[src/rtl/unadder_pkg.sv]
// Shared definitions for the bit-serial un-adder: FSM encoding and default widths.
package unadder_pkg;

    localparam int AW_DEF = 8;   // recovered addend / known addend width
    localparam int RW_DEF = 16;  // sum width, must be >= AW+1
    localparam int CW_DEF = 4;   // bit counter width, 2^CW >= RW

    // 2'b11 is unreachable and is treated as IDLE by the top-level FSM.
    typedef enum logic [1:0] {
        IDLE  = 2'b00,
        SHIFT = 2'b01,
        DONE  = 2'b10
    } state_t;

endpackage

[src/rtl/fs_bit.sv]
// One-bit full subtractor: d = r - b - bin, bout = borrow into the next bit.
module fs_bit (
    input  logic r,
    input  logic b,
    input  logic bin,
    output logic d,
    output logic bout
);

    // Difference and borrow-out of a single bit position.
    always_comb begin
        d    = r ^ b ^ bin;
        bout = (~r & b) | (~r & bin) | (b & bin);
    end

endmodule

[src/rtl/serial_sub_unadder.sv]
// Bit-serial inverse adder: recovers A = res - B one bit per clock, LSB first,
// and flags whether the result is a legal AW-bit addend.
module serial_sub_unadder
    import unadder_pkg::*;
#(
    parameter int AW = AW_DEF,
    parameter int RW = RW_DEF,
    parameter int CW = CW_DEF
) (
    input  logic          clk,
    input  logic          rst_n,
    input  logic          start,
    input  logic [RW-1:0] res,
    input  logic [AW-1:0] B,
    output logic [AW-1:0] A,
    output logic          valid,
    output logic          busy,
    output logic          done
);

    state_t        state;
    state_t        state_nxt;
    logic [RW-1:0] r_sh;      // remaining bits of res, LSB consumed first
    logic [RW-1:0] b_sh;      // remaining bits of zero-extended B
    logic [RW-1:0] d_sh;      // difference bits, shifted in at the MSB
    logic          br;        // running borrow between bit positions
    logic [CW-1:0] cnt;
    logic          d_bit;
    logic          br_nxt;
    logic [RW-1:0] d_nxt;
    logic          load;
    logic          shift_en;
    logic          last;

    fs_bit u_fs_bit (
        .r    (r_sh[0]),
        .b    (b_sh[0]),
        .bin  (br),
        .d    (d_bit),
        .bout (br_nxt)
    );

    assign d_nxt = {d_bit, d_sh[RW-1:1]};
    assign last  = (cnt == CW'(RW - 1));

    // State register.
    // NOTE: sequential state uses non-blocking (<=) so every flop samples pre-edge values.
    always_ff @(posedge clk or negedge rst_n) begin
        if (!rst_n) state <= IDLE;
        else        state <= state_nxt;
    end

    // Next-state and handshake decode; the unused encoding behaves like IDLE.
    // NOTE: every output gets a default first so no path leaves a latch behind.
    always_comb begin
        state_nxt = IDLE;
        load      = 1'b0;
        shift_en  = 1'b0;
        busy      = 1'b0;
        done      = 1'b0;
        case (state)
            SHIFT: begin
                busy      = 1'b1;
                shift_en  = 1'b1;
                state_nxt = last ? DONE : SHIFT;
            end
            DONE: begin
                busy      = 1'b1;
                done      = 1'b1;
                state_nxt = IDLE;
            end
            default: begin
                if (start) begin
                    load      = 1'b1;
                    state_nxt = SHIFT;
                end
            end
        endcase
    end

    // Serial datapath: capture on accept, one subtract step per SHIFT cycle,
    // and register A/valid from the final step's results on the last edge.
    // NOTE: all datapath registers, shift registers included, are reset so an abort leaves no stale state.
    always_ff @(posedge clk or negedge rst_n) begin
        if (!rst_n) begin
            r_sh  <= '0;
            b_sh  <= '0;
            d_sh  <= '0;
            br    <= 1'b0;
            cnt   <= '0;
            A     <= '0;
            valid <= 1'b0;
        end else if (load) begin
            r_sh <= res;
            b_sh <= {{(RW-AW){1'b0}}, B};
            d_sh <= '0;
            br   <= 1'b0;
            cnt  <= '0;
        end else if (shift_en) begin
            r_sh <= r_sh >> 1;
            b_sh <= b_sh >> 1;
            d_sh <= d_nxt;
            br   <= br_nxt;
            cnt  <= cnt + CW'(1);
            if (last) begin
                A     <= d_nxt[AW-1:0];
                valid <= ~br_nxt & (d_nxt[RW-1:AW] == '0);
            end
        end
    end

endmodule
[config.mk]
export PLATFORM = ihp-sg13g2
export DESIGN_NAME = serial_sub_unadder
export DESIGN_NICKNAME = d
export VERILOG_FILES = /design/src/rtl/unadder_pkg.sv /design/src/rtl/fs_bit.sv /design/src/rtl/serial_sub_unadder.sv
export SDC_FILE = /design/constraint.sdc
export NUM_CORES = 1
export LEC_CHECK = 0
export BUFFER_PORTS_ARGS = -buffer_cell sg13g2_buf_2
export CORE_ASPECT_RATIO = 0.6
export CORE_MARGIN = 24
export CORE_UTILIZATION = 30
export CTS_CLUSTER_SIZE = 8
export DETAILED_ROUTE_END_ITERATION = 7
export REMOVE_ABC_BUFFERS = 1
export SLEW_MARGIN = 20
export SYNTH_ARGS = -nofsm -noshare
export SYNTH_HDL_FRONTEND = slang
export SYNTH_SLANG_ARGS = --single-unit
[constraint.sdc]
create_clock -name clk -period 0.98 [get_ports clk]
set_input_delay 0.049 -clock clk [delete_from_list [all_inputs] [get_ports clk]]
set_output_delay 0.049 -clock clk [all_outputs]
set_load 0.005 [all_outputs]
## Word level (Yosys, flattened, before mapping)

Cells that the tools add are included.

| operators by class | value |
|---|---|
| add/sub/neg operators | 1 |
| equality and inequality tests | 3 |
| mux-type cells | 18 |
| bitwise logic cells | 11 |
| reductions and logical operators | 4 |

Operators by type and width:

| cell | number |
|---|---|
| two-way mux 16 bit | 6 |
| zero test 8 bit | 1 |
| two-way mux 1 bit | 8 |
| two-way mux 4 bit | 2 |
| adder 4 x 1 -> 4 bit, second input constant | 1 |
| AND 1 bit | 4 |
| equality test 4 bit, second input constant | 1 |
| case mux 2 bit (2 select lines) | 1 |
| inverter 1 bit | 3 |
| AND reduction 3 bit | 1 |
| equality test 2 x 1 -> 1 bit, second input constant | 1 |
| equality test 2 bit, second input constant | 1 |
| two-way mux 2 bit | 1 |
| bitwise OR 1 bit | 2 |
| nonzero test 2 bit | 1 |
| OR reduction 2 bit | 1 |
| XOR 1 bit | 2 |

| storage, ports and cells | value |
|---|---|
| bits in registers | 64 |
| input port bits | 27 |
| output and inout bits | 11 |
| word-level logic and storage cells | 45 |

## Logic depth before layout (Yosys ltp)

Gate-level depths: netlist of run 1.

| depth | value |
|---|---|
| depth in word-level cells | 6 |
| depth in mapped cells | 7 |

## Hierarchy

From an unflattened synthesis of run 1, not the netlist that was laid out.

| unflattened totals | value |
|---|---|
| cells, all modules | 289 |
| area, all modules | 5096.6 µm² |

Modules (own cells, without submodules):

| module | times used | cells each | area each (µm²) | sequential area each (µm²) |
|---|---|---|---|---|
| serial_sub_unadder | 1 | 284 | 5036.8 | 2694.4 |
| fs_bit | 1 | 5 | 59.9 | 0.0 |

## Worst setup path after synthesis of run 1

No wires, ideal clock.

| timing path | value |
|---|---|
| kind | flip-flop to flip-flop |
| start | reg cnt[0] |
| end | reg A[1] |
| library setup time | 122 ps |
| arrival | 743 ps |
| path slack | 115 ps |
| stages on the path, launching flop included | 5 |
| buffers on the path | 1 |
| path through | dfrbpq_1 > nand4_1 > nor2_2 > buf_4 > mux2_1 |

| between the ends | value |
|---|---|
| longest elaborated chain between the ends | 2 |

Ends and longest elaborated chain:

| what | line | text |
|---|---|---|
| start, declared | serial_sub_unadder.sv:27 | `logic [CW-1:0] cnt;` |
| start signal, assigned | serial_sub_unadder.sv:104 | `cnt <= cnt + CW'(1);` |
| equality test 4 bit | serial_sub_unadder.sv:44 | `assign last = (cnt == CW'(RW - 1));` |
| AND reduction 3 bit (no line) | -- |  |
| end signal, assigned | serial_sub_unadder.sv:106 | `A <= d_nxt[AW-1:0];` |
| end, declared | serial_sub_unadder.sv:15 | `output logic [AW-1:0] A,` |

No other way between the ends.
A chain may end at the register's enable or synchronous reset.

## Worst setup path in the final report of run 1

| timing path | value |
|---|---|
| start | reg state[0] |
| end | reg cnt[3] |

| between the ends | value |
|---|---|
| longest elaborated chain between the ends | 4 |
| elaborated cells between the ends (all ways) | 7 |
| classes of those cells | 2 x eq/ne; 3 x mux; 2 x reduce/logical |

Ends and longest elaborated chain:

| what | line | text |
|---|---|---|
| start, declared | serial_sub_unadder.sv:21 | `state_t state;` |
| start signal, assigned | serial_sub_unadder.sv:50 | `else state <= state_nxt;` |
| equality test 2 bit / equality test 2 x 1 -> 1 bit (equally long branches) | serial_sub_unadder.sv:61 | `case (state)` |
| OR reduction 2 bit (no line) | -- |  |
| two-way mux 1 bit | serial_sub_unadder.sv:61 |  |
| two-way mux 4 bit / nonzero test 2 bit (equally long branches) | -- |  |

Several ways; a longest one is shown, not always the timed one.

==> results of run 1 <==
==> cell families after synthesis <==
logic type	count (synthesis)	synth area share
buffers and inverters	18	0.0717
DFF	55	0.605
AOI/OAI and AO/OA	50	0.113
xor gates and xnor gates	3	0.00977
and+or+nand+nor	95	0.168
muxes	8	0.0326
==> sequential cells by signal (all words and copies together), names as in the netlist <==
register,count
valid,1
b_sh,8
cnt,4
r_sh,16
A,8
d_sh,15
br,1
state,2
==> critical path: stages, from the launching register on <==
cell and delay (ns):
dfrbpq_1 0.20, nor2b_2 0.14, buf_2 0.12, nand4_1 0.14, xor2_1 0.12, nor2_1 0.06
==> area by class of cell <==
type                       count  area (sq um)
multi-input combinational    156          1450
sequential                    55          2700
fill                         930          9060
inverter                       2          10.9
timing repair buffer          78           800
clock buffer                   9           212
clock inverter                 1          5.44
==> power by group <==
| part | total (mW) | switching, mW | internal, mW |
|---|---|---|---|
| Sequential | 4.51 | 0.296 | 4.21 |
| Clock | 1.19 | 0.512 | 0.679 |
| Combinational | 1.43 | 0.714 | 0.713 |
==> worst max-delay path by stage <==
stage	slack, ns	end	cells past startpoint
4_1_cts	0.005	d_sh[13]$_DFFE_PN0P_	6
5_1_grt	-0.009	valid$_DFFE_PN0P_	5
3_3_place_gp	0.05	A[4]$_DFFE_PN0P_	4
2_1_floorplan	-0.80	cnt[1]$_DFFE_PN0P_	4
3_5_place_dp	0.02	d_sh[13]$_DFFE_PN0P_	6
6_report	0.07	cnt[3]$_DFFE_PN0P_	5
==> timing repair <==
item	4_1_cts	5_1_grt
setup buffers	0	2
setup endpoints to repair	0	42
resized for setup	0	15
==> per-layer routing <==
metal	part of all wire	vias to the layer above
Metal2	0.50	776
Metal3	0.50	6
Metal4	0.0018	0
Metal1	-	969
Metal5	0	-
==> placed cells by master, fill, tap and decap left out, types with 3 or more instances in the layout <==
cell type	instances
a22oi_1	22
buf_1	20
buf_2	46
buf_4	5
buf_8	16
dfrbpq_1	54
inv_1	3
mux2_1	8
nand2_1	78
nand4_1	3
o21ai_1	23
==> per-stage QoR <==
stage          cell area [sq um]  hold WS (ns)  setup slack [ns]
2_1_floorplan               4150         0.145            -0.803
3_3_place_gp                4890         0.214            0.0547
3_5_place_dp                4890         0.215            0.0203
4_1_cts                     5110        0.0182           0.00503
5_1_grt                     5180        0.0253          -0.00890
6_report                    5180        0.0316            0.0743
==> synth_stat cells (all sizes together) <==
master,count
nor4,1
nand2b,3
and3,1
nand2,78
nor2b,2
nand3b,2
a21o,2
o21ai,23
dfrbpq,55
mux2,8
a22oi,22
a21oi,3
inv,2
buf,16
xnor2,1
or4,1
nand3,1
xor2,2
nand4,3
nor2,3
==> impl_results.md, run 1 <==
* Worst endpoint required time at 1.03 ns
* I/O pins at 38
* Post-route DRC at 0
* Critical path class: register to register
* Worst slew margin at 0.910
* Metal2 usage at 0.0795
* CTS Buf Count at 9
* H-tree levels at 3
* Row count at 24
* Mean Syn Cell Area at 19.5 sq um
* Hold depth at 3
* Worst-Skew Late Latency at 0.17 ns
* Final wirelength at 7.69 mm
* Actual slew at the worst max-slew pin at 0.225 ns
* Die Y at 142 um
* Status: finished clean
* Total Power at 7.13 mW
* Slew Limit Fails at 0
* Cts hold-fix bufs at 0
* Synth cell types at 27
* Most used routing layer: Metal2
* Share of cells above drive strength 1 at 0.246
* Count of state elements after synthesis at 55
* R2R cell count at 5
* Setup TNS at 0 ns
* Top post-synthesis cells by area: dfrbpq_1 60%, nand2_1 13%, a22oi_1 5.4%
* Yosys warning count at 1
* Hold Path Class: input pin to register
* Metal3 GRT Util at 0.0683
* Synth top area share at 0.605
* Post-synthesis cell area at 0.00446 sq mm
* Clock-pin slew on the worst setup and hold paths at 0.03 ns
* Highest clock rate at 1100 MHz
* Hold endpoint: r_sh[15]$_DFFE_PN0P_
* Number of global-route vias before repair at 1898
* Crit start category: register
* Antenna diode count at 0
* Fin crit period at 0.906 ns
* Metal3 Wirelength at 3.83 mm
* Leakage at 591 nW
* Initial DRC count at 76
* Maximum root-to-sink buffer count at 2
* Finished Layout Cells at 301
* Port-buffer cells at 37
* Reg2reg end: cnt[3]$_DFFE_PN0P_
* Initial Util at 0.313
* Post-synth top area cell: dfrbpq_1
* Routability cong. at 0.497
* Max Cap Viol at 0
* Die ar. at 0.0292 sq mm
* Metal2 wire length at 3.84 mm
* GR Layer Usage Metal4 at 0
* Hold Startpoint: res[15]
* # setup viols final at 0
* Metal4 WL post-DR at 14 um
* Final Cycle Share at 0.924
* Pre-antenna DRT Iters at 4
* Power density over the cells at 1380 mW/mm^2
* CP Launch Point: state[0]$_DFF_PN0_
* Setup Skew at 0.00133 ns
* Crit Reg-Reg Startpoint: state[0]$_DFF_PN0_
* Crit path capture type: register
* CTS Root Cell: buf_8
* Final core utilization at 0.364
* Total global routing overflow at 0
* Placed insts at 289
* Fin. Hold Viols at 0
* Initial antenna violation count at 0
* Synth-to-Final Area Change at 16.2%
* Largest net degree at the start of global routing at 9
* WP data arrival at 0.96 ns
* Die extent in x at 205 um
* Fin nets at 329
* Global-route wire length before repair at 12.1 mm
* Peak supply drop at 10.9 mV
* Tap cells at 0
* Reg-to-reg slack, setup at 0.07 ns
* HPWL after detailed placement at 6.05 mm
* Largest fanout on the critical path at 4
* DR WL/cell at 25.5 um
* Synthesized instance count at 229
* Tot GR Track Use at 0.0367
* Post-route ant nets at 0
* Core area at 0.0142 sq mm
* Sequential cell area fraction in the yosys report at 0.605
* Clock tree from TritonCTS: done
* DR vias at 1751
* DR vias/cell at 5.82
* CTS Sinks at 55
* Pins over their fanout limit at 0
(Power assumes the default switching activity.)
==> inputs of run 2 (changes only) <==
--- a/config.mk
+++ b/config.mk
@@ -11,6 +11,7 @@
 export CORE_UTILIZATION = 30
 export CTS_CLUSTER_SIZE = 8
 export DETAILED_ROUTE_END_ITERATION = 7
+export RECOVER_POWER = 25
 export REMOVE_ABC_BUFFERS = 1
 export SLEW_MARGIN = 20
 export SYNTH_ARGS = -nofsm -noshare
==> run 2 against run 1 <==
Net effect: critical path depth unchanged; worst setup slack better by 0.0018 ns; hold slack lost 0.0016 ns; core utilization shrank 0.14 points; wire length down 0.16%; flip-flop and latch count is the same; non-clock buffer count unchanged; register-to-register slack hardly changed; die area stayed put; clock skew grew 0.00051 ns; final cell count did not move.
==> impl_results.md, run 2 (same netlist as run 1, synthesis figures left out) <==
* Die ar. at 0.0292 sq mm
* Largest reg by FF count: r_sh
* Synth-to-Final Area Change at 15.7%
* Global-route wire length before repair at 12.1 mm
* Pins over their fanout limit at 0
* WP data arrival at 0.96 ns
* Die Y at 142 um
* Fin crit period at 0.904 ns
* Buf/Inv on CP at 1
* Area of the multi-input gates at 0.00145 sq mm
* Power density over the cells at 1380 mW/mm^2
* Leakage at 591 nW
* Tap cells at 0
* CP top delay family: simple AND/OR/NAND/NOR gates
* Worst-Skew Late Latency at 0.18 ns
* Critical path class: register to register
* Setup TNS at 0 ns
* DR vias at 1754
* Port-buffer cells at 37
* Min Hold Slack at 0.0299 ns
* HPWL after detailed placement at 6.05 mm
* Fill count at 932
* Status: finished clean
* Number of global-route vias before repair at 1898
* Clock-pin slew on the worst setup and hold paths at 0.03 ns
* Register area at 0.00270 sq mm
* Critical Path Slowest Stage Cell: dfrbpq_1
* Routability cong. at 0.497
* Initial DRC count at 75
* # setup viols final at 0
* Worst slew margin at 0.911
* Worst endpoint required time at 1.03 ns
* Crit path capture type: register
* Final Cycle Share at 0.922
* Initial antenna violation count at 0
* Post-route DRC at 0
* Cts hold-fix bufs at 0
* Die extent in x at 205 um
* Crit start category: register
* Share of cells above drive strength 1 at 0.236
* DR vias/cell at 5.83
* Commonest non-fill, non-tap cell in the layout: nand2_1
* Total global routing overflow at 0
* Post-route ant nets at 0
* Largest register FFs at 16
* DR WL/cell at 25.5 um
* Registers with the most flip-flops: r_sh: 16 flops, d_sh: 15 flops
* Clock tree from TritonCTS: done
* Largest net degree at the start of global routing at 9
* PnR worst setup slack at 0.0761 ns
* Crit path cell chain: nor2b_2, buf_2, nand4_1, xor2_1, nor2_1
* Fin nets at 329
* Pre-antenna DRT Iters at 4
* H-tree levels at 3
* Initial Util at 0.313
* CTS Sinks at 55
* Maximum root-to-sink buffer count at 2
* CTS Buf Count at 9
* Final core utilization at 0.362
* Slew Limit Fails at 0
* Setup Skew at 0.00184 ns
* Core area at 0.0142 sq mm
* Largest fanout on the critical path at 4
* I/O pins at 38
* Actual slew at the worst max-slew pin at 0.223 ns
* CTS Root Cell: buf_8
* Peak supply drop at 10.9 mV
* Fin. Hold Viols at 0
* Placed insts at 289
* Place WS at 0.0203 ns
* Antenna diode count at 0
* Most frequent cells in the layout: 78 x nand2_1, 54 x dfrbpq_1, 44 x buf_2, 23 x o21ai_1, 23 x buf_1
* Max Cap Viol at 0
* CP peak stage delay at 0.20 ns
* Tot GR Track Use at 0.0367
* Highest clock rate at 1110 MHz
* Hold Path Class: input pin to register
* Row count at 24
* Final wirelength at 7.67 mm
* Finished Layout Cells at 301
[run 2: changes by cell type in the layout (fill, tap and decap cells not counted)]
| cell | before | now |
|---|---|---|
| buf_1 | 20 | 23 |
| buf_2 | 46 | 44 |
| buf_8 | 16 | 15 |
[run 2: worst paths after layout]
| path | start | end | slack (ns) | cells past startpoint |
|---|---|---|---|---|
| max in group asynchronous | rst_n | r_sh[10]$_DFFE_PN0P_ | 0.31 | 3 |
| min in group asynchronous | rst_n | r_sh[15]$_DFFE_PN0P_ | 0.22 | 1 |
| hold / removal | res[15] | r_sh[15]$_DFFE_PN0P_ | 0.03 | 3 |
| setup / recovery | state[0]$_DFF_PN0_ | cnt[3]$_DFFE_PN0P_ | 0.08 | 5 |
| setup reg to reg | state[0]$_DFF_PN0_ | cnt[3]$_DFFE_PN0P_ | 0.08 | 5 |
| hold reg to reg | r_sh[10]$_DFFE_PN0P_ | r_sh[10]$_DFFE_PN0P_ | 0.29 | 2 |
[run 2: per-layer routing]
| layer | share of wire | wire length, um | track usage |
|---|---|---|---|
| Metal2 | 0.50 | 3830 | 0.0795 |
| Metal3 | 0.50 | 3830 | 0.0683 |
| Metal4 | 0.0018 | 14 | 0 |
| Metal5 | 0 | 0 | 0 |
[run 2: report_power, final]
group	internal (mW)	switching [mW]
Combinational	0.709	0.714
Clock	0.679	0.514
Sequential	4.21	0.296
Total	5.60	1.52
[run 2: final cells by class]
class | instances | area share
Timing Repair Buffer | 78 | 0.151
Multi-Input combinational cell | 156 | 0.281
Sequential cell | 55 | 0.523
Clock buffer | 9 | 0.0412
Inverter | 2 | 0.00211
Clock inverter | 1 | 0.00106
[run 2: what timing repair did]
action | 4_1_cts | 5_1_grt
setup endpoints to repair | 0 | 42
gates resized for setup | 0 | 15
setup buffers | 0 | 2
[run 2: stage by stage]
| stage | cell area (sq um) | power (mW) |
|---|---|---|
| CTS | 5110 | 7.15 |
| floorplan | 4150 | 5.25 |
| detailed placement | 4890 | 5.94 |
| global route | 5160 | 7.48 |
| finish | 5160 | 7.13 |
| global placement | 4890 | 5.88 |
[run 2: worst reg2reg max path, stage delays in order (launching register included)]
cell	delay, ns
dfrbpq_1	0.20
nor2b_2	0.14
buf_2	0.12
nand4_1	0.14
xor2_1	0.12
nor2_1	0.06
==> inputs of run 3 (changes only) <==
--- a/config.mk
+++ b/config.mk
@@ -17,3 +17,4 @@
 export SYNTH_ARGS = -nofsm -noshare
 export SYNTH_HDL_FRONTEND = slang
 export SYNTH_SLANG_ARGS = --single-unit
+export TNS_END_PERCENT = 100
==> constraint.sdc (replaced) <==
create_clock -name clk -period 1 [get_ports clk]
set_input_delay 0.05 -clock clk [delete_from_list [all_inputs] [get_ports clk]]
set_output_delay 0.05 -clock clk [all_outputs]
set_load 0.005 [all_outputs]
==> run 3 against run 2 <==
Net effect: via count grew 1.6%; combinational power shrank 6%; largest power group unchanged; register-to-register slack lost 0.03 ns; worst setup slack lost 0.033 ns; final area shrank 0.91%; wire length grew 2.2%; power shrank 2.6%; global-route usage grew 0.12 points.
==> impl_results.md, run 3 (same netlist as run 1, synthesis figures left out) <==
* Status: finished clean
* Max Cap Viol at 0
* Gate power share at 0.191
* DR vias at 1782
* WP data arrival at 1.02 ns
* Final core utilization at 0.359
* RSZ-0062 raised after global routing: true
* Hold Path Class: input pin to register
* Initial antenna violation count at 0
* Fin. Hold Viols at 0
* CTS Buf Count at 9
* Power Internal at 5.42 mW
* CTS Root Cell: buf_8
* Setup Skew at 0.00387 ns
* Critical path class: register to register
* DR vias/cell at 5.88
* Actual slew at the worst max-slew pin at 0.211 ns
* Initial Util at 0.313
* Final Cycle Share at 0.957
* Registers with the most flip-flops: r_sh: 16 flops, d_sh: 15 flops
* Worst endpoint required time at 1.06 ns
* Clock tree from TritonCTS: done
* Switching Share at 0.218
* Peak supply drop at 18.9 mV
* Hold Startpoint: res[15]
* Die ar. at 0.0292 sq mm
* Worst slew margin at 0.916
* Most frequent cells in the layout: 78 x nand2_1, 55 x dfrbpq_1, 49 x buf_2, 25 x buf_1, 23 x o21ai_1
* Highest clock rate at 1050 MHz
* Power density over the cells at 1360 mW/mm^2
* Crit Reg-Reg Startpoint: state[1]$_DFF_PN0_
* Min Hold Slack at 0.0251 ns
* Worst-Skew Late Latency at 0.18 ns
* H-tree levels at 3
* Cts hold-fix bufs at 0
* CP Launch Point: state[1]$_DFF_PN0_
* Post-route DRC at 0
* Metal2 usage at 0.0823
* Place WS at -0.0392 ns
* Clock-pin slew on the worst setup and hold paths at 0.03 ns
* Share of cells above drive strength 1 at 0.228
* Synth-to-Final Area Change at 14.7%
* Total global routing overflow at 0
* Fin nets at 331
* Tot GR Track Use at 0.0379
* Crit start category: register
* CP peak stage delay at 0.20 ns
* Die extent in x at 205 um
* Placed insts at 290
* Fin crit period at 0.957 ns
* I/O pins at 38
* PnR worst setup slack at 0.0431 ns
* Largest reg by FF count: r_sh
* Pins over their fanout limit at 0
* Leakage at 600 nW
* Core area at 0.0142 sq mm
* Routability cong. at 0.493
* Placed cell area at 0.00488 sq mm
* Slew Limit Fails at 0
* Crit path cell chain: nand2b_2, and3_2, buf_2, buf_1, o21ai_1
* HPWL after detailed placement at 6.08 mm
* R2R cell count at 5
* P_sw at 1.51 mW
* # setup viols final at 0
* Largest net degree at the start of global routing at 9
* Post-Layout Inst Area at 0.00511 sq mm
* Hold depth at 3
* GR Layer Usage Metal4 at 0
* Post-route ant nets at 0
* Global-route wire length before repair at 12.1 mm
* Die Y at 142 um
* Largest fanout on the critical path at 7
* Critical Path Slowest Stage Cell: dfrbpq_1
* Reg-to-reg slack, setup at 0.04 ns
* Finished Layout Cells at 303
* Initial DRC count at 73
* Most used routing layer: Metal2
* Total Power at 6.94 mW
* Antenna diode count at 0
* CTS Sinks at 55
* DR WL/cell at 25.9 um
* Maximum root-to-sink buffer count at 2
* Row count at 24
* Sequential share of power at 0.638
* Largest register FFs at 16
* Final wirelength at 7.84 mm
* Port-buffer cells at 37
* Clk pwr share at 0.171
* Crit path capture type: register
* Pre-antenna DRT Iters at 4
* Number of global-route vias before repair at 1894
* Metal3 GRT Util at 0.0705
* Tap cells at 0
* Setup TNS at 0 ns
* Commonest non-fill, non-tap cell in the layout: nand2_1
run 3: layer usage:
layer	wire, um	vias to the layer above
Metal4	46	0
Metal1	-	975
Metal5	0	-
Metal2	3800	797
Metal3	3990	10
run 3: final timing paths:
kind,endpoint
worst max-delay path,d_sh[5]$_DFFE_PN0P_
worst min-delay path,r_sh[15]$_DFFE_PN0P_
worst max register to register,d_sh[5]$_DFFE_PN0P_
worst min register to register,b_sh[4]$_DFFE_PN0P_
max in group asynchronous,d_sh[10]$_DFFE_PN0P_
min in group asynchronous,b_sh[7]$_DFFE_PN0P_
run 3: cell type report:
type | count | area, sq um
clock inverters | 1 | 5.44
inverters | 2 | 10.9
fillers | 900 | 9130
multi-input cells | 156 | 1450
repair buffers | 80 | 740
flip-flops and latches | 55 | 2690
clock buffers | 9 | 212
run 3: power by group through the flow:
stage	sequential [mW]	clock [mW]	combinational, mW
final	4.43	1.18	1.33
after global routing	4.50	1.30	1.51
after CTS	4.44	1.21	1.34
after detailed placement	4.46	0	1.32
after global placement	4.44	0	1.27
after floorplan	4.40	0	0.751
run 3: repair_timing:
item,in CTS,in global routing
gates resized for setup,3,5
setup buffers,0,3
hold endpoints to repair,0,0
pin swaps,0,3
setup endpoints to repair,20,41
run 3: critical path, delay by kind of cell (launching register included):
kind,cells,cell delay [ns]
AO/OA/AOI/OAI,1,0.08
buffers and inverters,2,0.27
flip-flops,1,0.20
AND/OR/NAND/NOR,2,0.28
